## src/rtl/sel_debouncer.sv

```systemverilog
// rtl/sel_debouncer.sv - two-flop synchronizer plus qualification FSM producing a clean mux select
module sel_debouncer #(
  parameter int STABLE_CYCLES = 16,
  parameter int CNT_W         = 5,
  parameter bit INIT_SEL      = 1'b0
) (
  input  logic Clock,
  input  logic Reset,
  input  logic BtnIn,
  output logic SEL,
  output logic SelRise,
  output logic SelFall,
  output logic Busy
);

  typedef enum logic [1:0] {
    IDLE_LOW  = 2'd0,
    WAIT_HIGH = 2'd1,
    IDLE_HIGH = 2'd2,
    WAIT_LOW  = 2'd3
  } state_t;

  // Counter value seen on the last of the STABLE_CYCLES qualifying samples.
  localparam logic [CNT_W-1:0] CNT_LAST  = CNT_W'(STABLE_CYCLES - 1);
  localparam logic [CNT_W-1:0] CNT_ZERO  = '0;
  localparam logic [CNT_W-1:0] CNT_ONE   = CNT_W'(1);
  localparam state_t           STATE_RST = INIT_SEL ? IDLE_HIGH : IDLE_LOW;

  logic             s1_q, s1_d;
  logic             s2_q, s2_d;
  state_t           state_q, state_d;
  logic [CNT_W-1:0] cnt_q, cnt_d;
  logic             sel_q, sel_d;
  logic             rise_q, rise_d;
  logic             fall_q, fall_d;
  logic             busy_q, busy_d;

  // Synchronizer next values: BtnIn only ever reaches s1, and only s2 feeds the FSM.
  always_comb begin
    s1_d = BtnIn;
    s2_d = s1_q;
  end

  // Synchronizer flops, preloaded with the reset select level so reset does not look like an edge.
  always_ff @(posedge Clock) begin
    if (Reset) begin
      s1_q <= INIT_SEL;
      s2_q <= INIT_SEL;
    end else begin
      s1_q <= s1_d;
      s2_q <= s2_d;
    end
  end

  // Qualification FSM: a new level must be seen STABLE_CYCLES times in a row before SEL follows it.
  always_comb begin
    state_d = state_q;
    cnt_d   = cnt_q;
    sel_d   = sel_q;
    rise_d  = 1'b0;
    fall_d  = 1'b0;

    case (state_q)
      IDLE_LOW: begin
        if (s2_q) begin
          state_d = WAIT_HIGH;
          cnt_d   = CNT_ONE;
        end else begin
          cnt_d   = CNT_ZERO;
        end
      end

      WAIT_HIGH: begin
        if (!s2_q) begin
          state_d = IDLE_LOW;
          cnt_d   = CNT_ZERO;
        end else if (cnt_q == CNT_LAST) begin
          state_d = IDLE_HIGH;
          cnt_d   = CNT_ZERO;
          sel_d   = 1'b1;
          rise_d  = 1'b1;
        end else begin
          cnt_d   = cnt_q + CNT_ONE;
        end
      end

      IDLE_HIGH: begin
        if (!s2_q) begin
          state_d = WAIT_LOW;
          cnt_d   = CNT_ONE;
        end else begin
          cnt_d   = CNT_ZERO;
        end
      end

      WAIT_LOW: begin
        if (s2_q) begin
          state_d = IDLE_HIGH;
          cnt_d   = CNT_ZERO;
        end else if (cnt_q == CNT_LAST) begin
          state_d = IDLE_LOW;
          cnt_d   = CNT_ZERO;
          sel_d   = 1'b0;
          fall_d  = 1'b1;
        end else begin
          cnt_d   = cnt_q + CNT_ONE;
        end
      end

      default: begin
        state_d = STATE_RST;
        cnt_d   = CNT_ZERO;
        sel_d   = INIT_SEL;
      end
    endcase

    // Busy is registered from the next state so it lines up with the WAIT_* residency.
    busy_d = (state_d == WAIT_HIGH) || (state_d == WAIT_LOW);
  end

  // FSM and output registers; every output comes straight from a flop.
  always_ff @(posedge Clock) begin
    if (Reset) begin
      state_q <= STATE_RST;
      cnt_q   <= CNT_ZERO;
      sel_q   <= INIT_SEL;
      rise_q  <= 1'b0;
      fall_q  <= 1'b0;
      busy_q  <= 1'b0;
    end else begin
      state_q <= state_d;
      cnt_q   <= cnt_d;
      sel_q   <= sel_d;
      rise_q  <= rise_d;
      fall_q  <= fall_d;
      busy_q  <= busy_d;
    end
  end

  assign SEL     = sel_q;
  assign SelRise = rise_q;
  assign SelFall = fall_q;
  assign Busy    = busy_q;

endmodule

```

## config.mk

```make
export PLATFORM = asap7
export DESIGN_NAME = sel_debouncer
export DESIGN_NICKNAME = d
export VERILOG_FILES = /design/src/rtl/sel_debouncer.sv
export SDC_FILE = /design/constraint.sdc
export NUM_CORES = 1
export LEC_CHECK = 0
export BUFFER_PORTS_ARGS = -buffer_cell BUFx2_ASAP7_75t_R
export CORE_AREA = 1.2 1.2 5.3 5.5
export CORNER = BC
export CTS_CLUSTER_DIAMETER = 25
export CTS_CLUSTER_SIZE = 30
export DETAILED_ROUTE_END_ITERATION = 10
export DIE_AREA = 0 0 6.5 6.7
export PLACE_DENSITY_LB_ADDON = 0.1
export SLEW_MARGIN = 30
export SYNTH_ARGS = -nofsm -noshare
export SYNTH_HDL_FRONTEND = slang
export SYNTH_SLANG_ARGS = --single-unit
```

## constraint.sdc

```tcl
# times in ps, capacitances in fF
create_clock -name Clock -period 405 [get_ports Clock]
set_input_delay 60.75 -clock Clock [delete_from_list [all_inputs] [get_ports Clock]]
set_output_delay 60.75 -clock Clock [all_outputs]
set_load 2 [all_outputs]
```

After elaboration in Yosys (flattened, before gate mapping)
Cells that the tools add are included.
- register bits after elaboration: 13
- input bits: 3
- output and inout port bits: 4
- word-level logic and storage cells: 47
- add/sub/neg operators: 1
- equality and inequality tests: 10
- muxes and demuxes: 19
- bitwise operators: 3
- reductions and logical operators: 6
- operator list (cell ; number):
    $pmux W5 S4 ; 1
    $mux W5 ; 3
    $mux W2 ; 6
    $ne A2 B2 Y1 const B ; 4
    $pmux W2 S4 ; 1
    $mux W1 ; 7
    $eq A2 B2 Y1 const B ; 3
    $reduce_or A3 Y1 ; 2
    $add A5 B1 Y5 const B ; 1
    $eq A5 B4 Y1 const B ; 1
    $reduce_and A5 Y1 ; 1
    $eq A2 B1 Y1 const B ; 2
    $not A1 Y1 ; 3
    $logic_not A2 Y1 ; 1
    $pmux W1 S2 ; 1
    $reduce_bool A2 Y1 ; 1
    $logic_or A1 B1 Y1 ; 1

Longest topological paths before layout
Gate-level depths: netlist (run 1).
- depth after elaboration: 6
- mapped depth: 3

Worst setup path after synthesis (run 1)
No wires, ideal clock.
- kind: register -> register
- start: register cnt_q[0]
- end: register state_q[1]
- library setup time: 10.1 ps
- arrival: 137.1 ps
- setup slack: 257.8 ps
- stages on the path, launching flop included: 4
- path buffers: 0
- cells stage by stage: DFFHQNx1 OR4x2 OR4x1 OA211x2
- longest elaborated chain between the ends: 4
- RTL lines (what ; RTL line ; text):
    from (decl) ; 32 ; logic [CNT_W-1:0] cnt_q, cnt_d;
    from (signal assigned) ; 132 ; cnt_q <= cnt_d;
    $eq A5 B4 Y1 * ; 77, 100 ;
    $mux W2 (on tied branches) ; 100, 77 ;
    $mux W2 (on tied branches) ; 97, 74 ;
    $pmux W2 S4 * ; 63 ; case (state_q)
    to (signal assigned) ; 131 ; state_q <= state_d;
    to (decl) ; 31 ; state_t state_q, state_d;
Every way passes the cells marked *; elsewhere a longest branch is shown, timed or not.
A chain may end at the register's enable or synchronous reset.

Worst setup path after layout (run 1)
- start: register busy_q, in the netlist Busy
- end: output port Busy
- RTL lines (what ; RTL line ; text):
    from (decl) ; 36 ; logic busy_q, busy_d;
    from (signal assigned) ; 136 ; busy_q <= busy_d;
    to (decl) ; 13 ; output logic Busy
No word-level cell between the ends.

==> flow_summary.json, run 1 <==
{
  "wl_m3_um": 41,
  "worst_r2r_path_depth": 3,
  "vdd_drop_max_mv": 1.91,
  "synth_nets": 49,
  "ys_ff_latch": 12,
  "track_usage_pct": 3.09,
  "yosys.cell_types.count": 18,
  "synthDominantAreaCellType": "DFFHQNx1",
  "wl_m4_um": 8,
  "die-area_um2": 43.6,
  "placed_cell_area_um2": 7.98,
  "fmax_mhz": 5750,
  "cap_violations": 0,
  "htree_levels": 1,
  "drt_iter0_markers": 3,
  "tns_ps": 0,
  "rr_endpoint": "SEL",
  "skew_ps": 1.59,
  "grt_pass1_vias": 382,
  "rsz0062_at_grt": "no",
  "clk_path_buf_depth": 2,
  "num_io_pins": 7,
  "grt_max_degree": 7,
  "hp-start": "s1_q",
  "crit_path_max_fanout": 6,
  "die_w_um": 6.50,
  "yosys-top-cells-area": "DFFHQNx1 (53%), AND2x2 (6.6%), AND3x1 (6.6%)",
  "num-fill-cells": 83,
  "place.detailed.hpwl_um": 73.9,
  "wl_per_cell_um": 1.08,
  "synth_top_area_share_pct": 52.5,
  "portBuffers": 6,
  "syn_to_final_growth_pct": 23.0,
  "layout_common_cells": "DFFHQNx1 (12), BUFx2 (9), INVx1 (8), AND3x1 (5), AND2x2 (5)",
  "timing.slew.headroom_pct": 87.8,
  "clk_latency_ps": 30,
  "vias": 396,
  "setup_viol": 0,
  "synthCells": 46,
  "initial_core_util_pct": 40.6,
  "synth.avg_cell_area_um2": 0.145,
  "fin_crit_sh_pct": 42.9,
  "antenna_cells": 0,
  "crit_path_start_kind": "flip-flop",
  "design_area_um2": 8.19,
  "min_to": "s2_q",
  "tritoncts": "done",
  "rows": 15,
  "cts_sinks": 12,
  "cp.required_ps": 344,
  "report.final.hold_viol_count": 0,
  "rrSetupSlack_ps": 255,
  "die_h_um": 6.70,
  "drv_slew": 0,
  "holdPathStages": 1,
  "status": "finished clean",
  "cts_buffers": 3,
  "grt_pass1_wl_um": 159,
  "path_class": "reg2out",
  "power_leakage_nw": 4.54,
  "cts_setup_buffers": 0,
  "drt_wl_total_um": 92,
  "layout_commonest_cell": "DFFHQNx1",
  "rr_startpoint": "cnt_q[0]",
  "yosysSeqAreaShare_pct": 52.5,
  "clk_pin_slew_worst_paths_ps": 15,
  "root_buffer": "BUFx2",
  "finalNonFillerCells": 85,
  "synthesis.area_um2": 6.66,
  "hp-class": "reg2reg",
  "nets": 60,
  "first_pass_iters": 2,
  "dpl_worst_slack_ps": 250,
  "p_per_area_nw_per_um2": 8760,
  "post-route-util_pct": 50.0,
  "drc_errors": 0,
  "wl_m2_um": 37,
  "holdBufCountCts": 0,
  "vias_per_cell": 4.66,
  "dpl.cell_count": 82,
  "setup_ws_ps": 231,
  "cp-end-kind": "output port",
  "grt-ovfl-total": 0,
  "core_um2": 16.4,
  "yosysWarningCount": 1,
  "drive_gt1_share_pct": 38.2,
  "crit_arrival_ps": 113,
  "drt.antenna.violating_nets": 0,
  "finalCriticalPeriod_ps": 174,
  "gp_congestion": 0.466,
  "worstMarginPinSlew_ps": 38.9,
  "ctsResizeCount": 0
}
power by group:
| group | internal [W] | leakage, nW | switching (W) |
|---|---|---|---|
| Clock | 0.0000100 | 0.130 | 0.0000135 |
| Combinational | 0.00000143 | 2.44 | 0.00000115 |
| Sequential | 0.0000451 | 1.97 | 0.000000637 |
worst max-delay path by stage:
stage | startpoint | to | slack [ps] | cells after the start
3_3_place_gp | cnt_q[0] | state_q[1] | 252 | 3
6_report | Busy | Busy | 231 | 2
2_1_floorplan | cnt_q[0] | state_q[1] | 258 | 3
3_5_place_dp | cnt_q[0] | state_q[1] | 250 | 3
5_1_grt | Busy | Busy | 225 | 2
4_1_cts | Busy | Busy | 231 | 2
area by class of cell:
class                      count  area, um2  share of cell area, %
clock buffer                   3      0.219                   2.67
multi-input combinational     26       2.81                   34.3
tap                           30      0.875                   10.7
inverter                       8      0.350                   4.27
timing repair buffer           6      0.437                   5.34
sequential                    12       3.50                   42.7
synth_stat cells:
cell type  number
OR3x1           1
OA21x2          1
XOR2x2          2
DFFHQNx1       12
OR3x4           1
AND4x1          1
OAI21x1         1
NOR2x1          1
OR4x1           1
NAND2x1         1
AND3x1          5
AOI221x1        1
INVx1           8
OR4x2           2
OA211x2         1
NOR3x1          1
AND2x2          5
AO21x1          1
per-stage QoR:
step / hold WS (ps) / power [W]
CTS: 34.1 / 0.0000720
floorplan: 32.4 / 0.0000490
finish: 33.8 / 0.0000718
global route: 34.9 / 0.0000737
detailed placement: 33.5 / 0.0000498
global placement: 33.2 / 0.0000498
critical path, cell delays in order (launching register included):
cell      delay, ps
DFFHQNx1         51
INVx1            15
BUFx2            18
cells by family (layout without fill, tap and decap cells):
family / Yosys count / after routing / share of synthesized area [%]
AOI/OAI and AO/OA: 5 / 5 / 9.41
xor gates and xnor gates: 2 / 2 / 4.81
buffers and inverters: 8 / 17 / 5.25
DFF: 12 / 12 / 52.5
and+or+nand+nor: 19 / 19 / 28.0
layer usage:
metal | vias up | share of wire [%] | track usage, %
M6 | 0 | 0 | 0
M5 | 0 | 5.4 | 2.67
M2 | 200 | 40 | 5.74
M3 | 17 | 45 | 5.18
M7 | - | 0 | 0
M4 | 7 | 8.7 | 1.94
M1 | 172 | - | -
sequential cells by signal, summed over array words and instances, names as in the netlist:
| register | cells |
|---|---|
| cnt_q | 5 |
| Busy | 1 |
| SEL | 1 |
| SelFall | 1 |
| SelRise | 1 |
| s1_q | 1 |
| s2_q | 1 |
| state_q | 1 |
Note: power is estimated with default switching activity, not from simulation.
==> run 2, diff against run 1 <==
==> constraint.sdc (replaced) <==
# times in ps, capacitances in fF
create_clock -name Clock -period 170 [get_ports Clock]
set_input_delay 25.5 -clock Clock [delete_from_list [all_inputs] [get_ports Clock]]
set_output_delay 25.5 -clock Clock [all_outputs]
set_load 2 [all_outputs]
==> flow_summary.json, run 2 (synthesized netlist as in run 1, its figures left out) <==
{
  "grt_pass1_vias": 391,
  "drt.antenna.violating_nets": 0,
  "drt_wl_total_um": 100,
  "crit_path_start_kind": "flip-flop",
  "cts_buffers": 3,
  "grt_pass1_wl_um": 163,
  "design_area_um2": 8.28,
  "drive_gt1_share_pct": 39.3,
  "setup_viol": 0,
  "cts_setup_buffers": 0,
  "clk_path_buf_depth": 2,
  "initial_core_util_pct": 40.6,
  "cp-end-kind": "flip-flop",
  "grt-ovfl-total": 0,
  "fin_crit_sh_pct": 86.1,
  "crit_path_max_fanout": 6,
  "vias_per_cell": 4.91,
  "timing.slew.headroom_pct": 87.1,
  "vdd_drop_max_mv": 3.70,
  "p_per_area_nw_per_um2": 20900,
  "rows": 15,
  "fmax_mhz": 6830,
  "clk_latency_ps": 30,
  "layout_common_cells": "DFFHQNx1 (12), BUFx2 (9), INVx1 (8), AND3x1 (5), AND2x2 (5)",
  "skew_ps": 1.70,
  "wl_m3_um": 46,
  "drc_errors": 0,
  "report.final.hold_viol_count": 0,
  "die_h_um": 6.70,
  "dpl.cell_count": 83,
  "finalNonFillerCells": 86,
  "hp-class": "in2reg",
  "layout_commonest_cell": "DFFHQNx1",
  "tritoncts": "done",
  "cp.required_ps": 189,
  "rsz0062_at_grt": "no",
  "first_pass_iters": 2,
  "wl_m4_um": 9,
  "finalCriticalPeriod_ps": 146,
  "track_usage_pct": 3.18,
  "ctsResizeCount": 0,
  "portBuffers": 6,
  "vias": 422,
  "power_leakage_nw": 4.68,
  "grt_max_degree": 7,
  "holdBufCountCts": 0,
  "worstMarginPinSlew_ps": 41.2,
  "antenna_cells": 0,
  "path_class": "reg2reg",
  "cap_violations": 0,
  "wl_m2_um": 40,
  "largest_reg_flops": 5,
  "clk_pin_slew_worst_paths_ps": 16,
  "tns_ps": 0,
  "cts_sinks": 12,
  "drt_iter0_markers": 1,
  "die_w_um": 6.50,
  "root_buffer": "BUFx2",
  "wl_per_cell_um": 1.16,
  "crit_arrival_ps": 165,
  "core_um2": 16.4,
  "drv_slew": 0,
  "placed_cell_area_um2": 8.06,
  "htree_levels": 1,
  "nets": 61,
  "regMostFlops": "cnt_q",
  "die-area_um2": 43.6,
  "post-route-util_pct": 50.5,
  "syn_to_final_growth_pct": 24.3,
  "gp_congestion": 0.483,
  "place.detailed.hpwl_um": 77.4,
  "num_io_pins": 7,
  "status": "finished clean"
}
run 2: cell types whose count changed in the layout (fill, tap and decap cells not counted):
cell   delta
BUFx3     +1
run 2: worst paths after layout:
check        slack [ps]  cells past startpoint    to     start
max                  24                      3   SEL  cnt_q[1]
min                   3                      2  s2_q     Reset
max reg2reg          24                      3   SEL  cnt_q[1]
min reg2reg          34                      1  s2_q      s1_q
run 2: metal layers:
layer	up-vias	part of all wire, %	GRT usage, %
M1	174	-	-
M2	218	40	6.00
M3	22	46	5.56
M4	8	9.0	1.94
M5	0	4.0	2.37
M6	0	0	0
M7	-	0	0
run 2: area by class of cell:
class                   instances  area (um2)
fillers                        83        8.12
multi-input cells              26        2.81
flip-flops and latches         12        3.50
well taps                      30       0.875
inverters                       8       0.350
repair buffers                  7       0.525
clock buffers                   3       0.219
run 2: worst max-delay path, cell delays in order, from the launching register on:
cell      delay (ps)
DFFHQNx1          47
OR4x2             43
OR4x2             34
AOI221x1          11
run 2: stage by stage:
step / hold WS (ps) / total power, W / worst slack, ps
floorplan: 20.7 / 0.000117 / 22.8
global route: 2.11 / 0.000178 / 20.2
global placement: 33.5 / 0.000119 / 23.6
detailed placement: 33.7 / 0.000119 / 20.3
finish: 2.76 / 0.000173 / 23.6
CTS: 2.76 / 0.000172 / 24.0
run 2: report_power, final:
| group | internal [W] | leakage [nW] | switching, W | total [W] |
|---|---|---|---|---|
| clock | 0.0000239 | 0.130 | 0.0000335 | 0.0000574 |
| combinational | 0.00000369 | 2.58 | 0.00000309 | 0.00000678 |
| sequential | 0.000107 | 1.97 | 0.00000124 | 0.000109 |
| total | 0.000135 | 4.68 | 0.0000378 | 0.000173 |
==> run 3, diff against run 2 <==
--- a/config.mk
+++ b/config.mk
@@ -6,13 +6,13 @@
 export NUM_CORES = 1
 export LEC_CHECK = 0
 export BUFFER_PORTS_ARGS = -buffer_cell BUFx2_ASAP7_75t_R
-export CORE_AREA = 1.2 1.2 5.3 5.5
+export CORE_AREA = 1 1 5.1 5.3
 export CORNER = BC
 export CTS_CLUSTER_DIAMETER = 25
 export CTS_CLUSTER_SIZE = 30
 export DETAILED_ROUTE_END_ITERATION = 10
-export DIE_AREA = 0 0 6.5 6.7
-export PLACE_DENSITY_LB_ADDON = 0.1
+export DIE_AREA = 0 0 6.1 6.3
+export PLACE_DENSITY = 0.59
 export SLEW_MARGIN = 30
 export SYNTH_ARGS = -nofsm -noshare
 export SYNTH_HDL_FRONTEND = slang
==> flow_summary.json, run 3 (synthesized netlist as in run 1, its figures left out) <==
{
  "vdd_drop_max_mv": 2.93,
  "rr_startpoint": "cnt_q[1]",
  "die_h_um": 6.30,
  "grt-ovfl-total": 0,
  "crit_arrival_ps": 164,
  "status": "finished clean",
  "regMostFlops": "cnt_q",
  "rrSetupSlack_ps": 25,
  "rows": 15,
  "hp-class": "in2reg",
  "crit_path_max_incr_delay_ps": 47,
  "crit_path_max_fanout": 6,
  "fin_crit_sh_pct": 85.3,
  "report.final.hold_viol_count": 0,
  "first_pass_iters": 2,
  "rr_endpoint": "SEL",
  "power_leakage_nw": 4.68,
  "grt_pass1_wl_um": 142,
  "syn_to_final_growth_pct": 24.3,
  "htree_levels": 1,
  "p_per_area_nw_per_um2": 20800,
  "tns_ps": 0,
  "cpMostUsedCell": "OR4x2",
  "ctsResizeCount": 0,
  "grt_pass1_vias": 383,
  "path_class": "reg2reg",
  "place.detailed.hpwl_um": 64.5,
  "finalCriticalPeriod_ps": 145,
  "num_io_pins": 7,
  "timing.slew.headroom_pct": 87.6,
  "rsz0062_at_grt": "no",
  "cp-startpoint": "cnt_q[1]",
  "drt_iter0_markers": 5,
  "antenna_cells": 0,
  "crit_slowest_cell": "DFFHQNx1",
  "layout_common_cells": "DFFHQNx1 (12), BUFx2 (9), INVx1 (8), AND3x1 (5), AND2x2 (5)",
  "drv_slew": 0,
  "fmax_mhz": 6900,
  "die_w_um": 6.10,
  "drive_gt1_share_pct": 39.3,
  "root_buffer": "BUFx2",
  "drt.antenna.violating_nets": 0,
  "setup_viol": 0,
  "gp_congestion": 0.493,
  "largest_reg_flops": 5,
  "nets": 61,
  "die-area_um2": 38.4,
  "portBuffers": 6,
  "vias_per_cell": 4.84,
  "worst_r2r_path_depth": 3,
  "cp.required_ps": 189,
  "endpoint": "SEL",
  "initial_core_util_pct": 40.6,
  "tritoncts": "done",
  "design_area_um2": 8.28,
  "placed_cell_area_um2": 8.06,
  "vias": 416,
  "drt_wl_total_um": 87,
  "wl_per_cell_um": 1.01,
  "clk_latency_ps": 29,
  "cts_setup_buffers": 0,
  "holdBufCountCts": 0,
  "clk_pin_slew_worst_paths_ps": 15,
  "worstMarginPinSlew_ps": 39.7,
  "cp-end-kind": "flip-flop",
  "crit_path_start_kind": "flip-flop",
  "cts_sinks": 12,
  "cts_buffers": 3,
  "grt_max_degree": 7,
  "layout_commonest_cell": "DFFHQNx1",
  "skew_ps": 1.61,
  "cap_violations": 0,
  "drc_errors": 0,
  "clk_path_buf_depth": 2,
  "track_usage_pct": 3.24,
  "path_cells": "OR4x2, OR4x2, AOI221x1",
  "core_um2": 16.4
}
-- run 3: cell counts in the layout (fill, tap and decap cells not counted) --
Identical to the previous run, type by type.
-- run 3: metrics by stage --
stage	cells	utilization, %	hold slack (ps)	power (W)	setup WS [ps]
2_1_floorplan	46	-	20.7	0.000117	22.8
3_3_place_gp	83	49.2	33.2	0.000119	23.1
3_5_place_dp	83	49.2	33.1	0.000119	22.1
4_1_cts	86	50.5	1.71	0.000174	25.2
5_1_grt	86	50.5	0.686	0.000177	21.2
6_report	86	50.5	2.16	0.000172	25.0
-- run 3: worst min-delay path by stage --
stage	from	end	cells after the start
6_report	Reset	s2_q	2
5_1_grt	Reset	s2_q	2
4_1_cts	Reset	s2_q	2
3_5_place_dp	s1_q	s2_q	1
3_3_place_gp	s1_q	s2_q	1
2_1_floorplan	Reset	s2_q	1
-- run 3: report_power, final --
group	switching (W)	internal, W	total [W]
Clock	0.0000330	0.0000239	0.0000569
Sequential	0.00000125	0.000107	0.000109
Combinational	0.00000306	0.00000369	0.00000676
Total	0.0000373	0.000135	0.000172
-- run 3: worst max-delay path: cells and delay by family (launching register included) --
| kind | cells | cell delay (ps) |
|---|---|---|
| AOI/OAI and AO/OA | 1 | 11 |
| and+or+nand+nor | 2 | 76 |
| DFF | 1 | 47 |
-- run 3: routing by layer --
layer | global-route usage (%) | wire length (um) | vias up
M1 | - | - | 174
M2 | 5.87 | 36 | 221
M3 | 4.80 | 35 | 12
M4 | 2.41 | 8 | 9
M5 | 3.37 | 6 | 0
M6 | 0 | 0 | 0
M7 | 0 | 0 | -
-- run 3: layout make-up --
type                       count  area, um2
timing repair buffer           7      0.525
tap                           30      0.875
multi-input combinational     26       2.81
fill                          85       8.12
sequential                    12       3.50
clock buffer                   3      0.219
inverter                       8      0.350
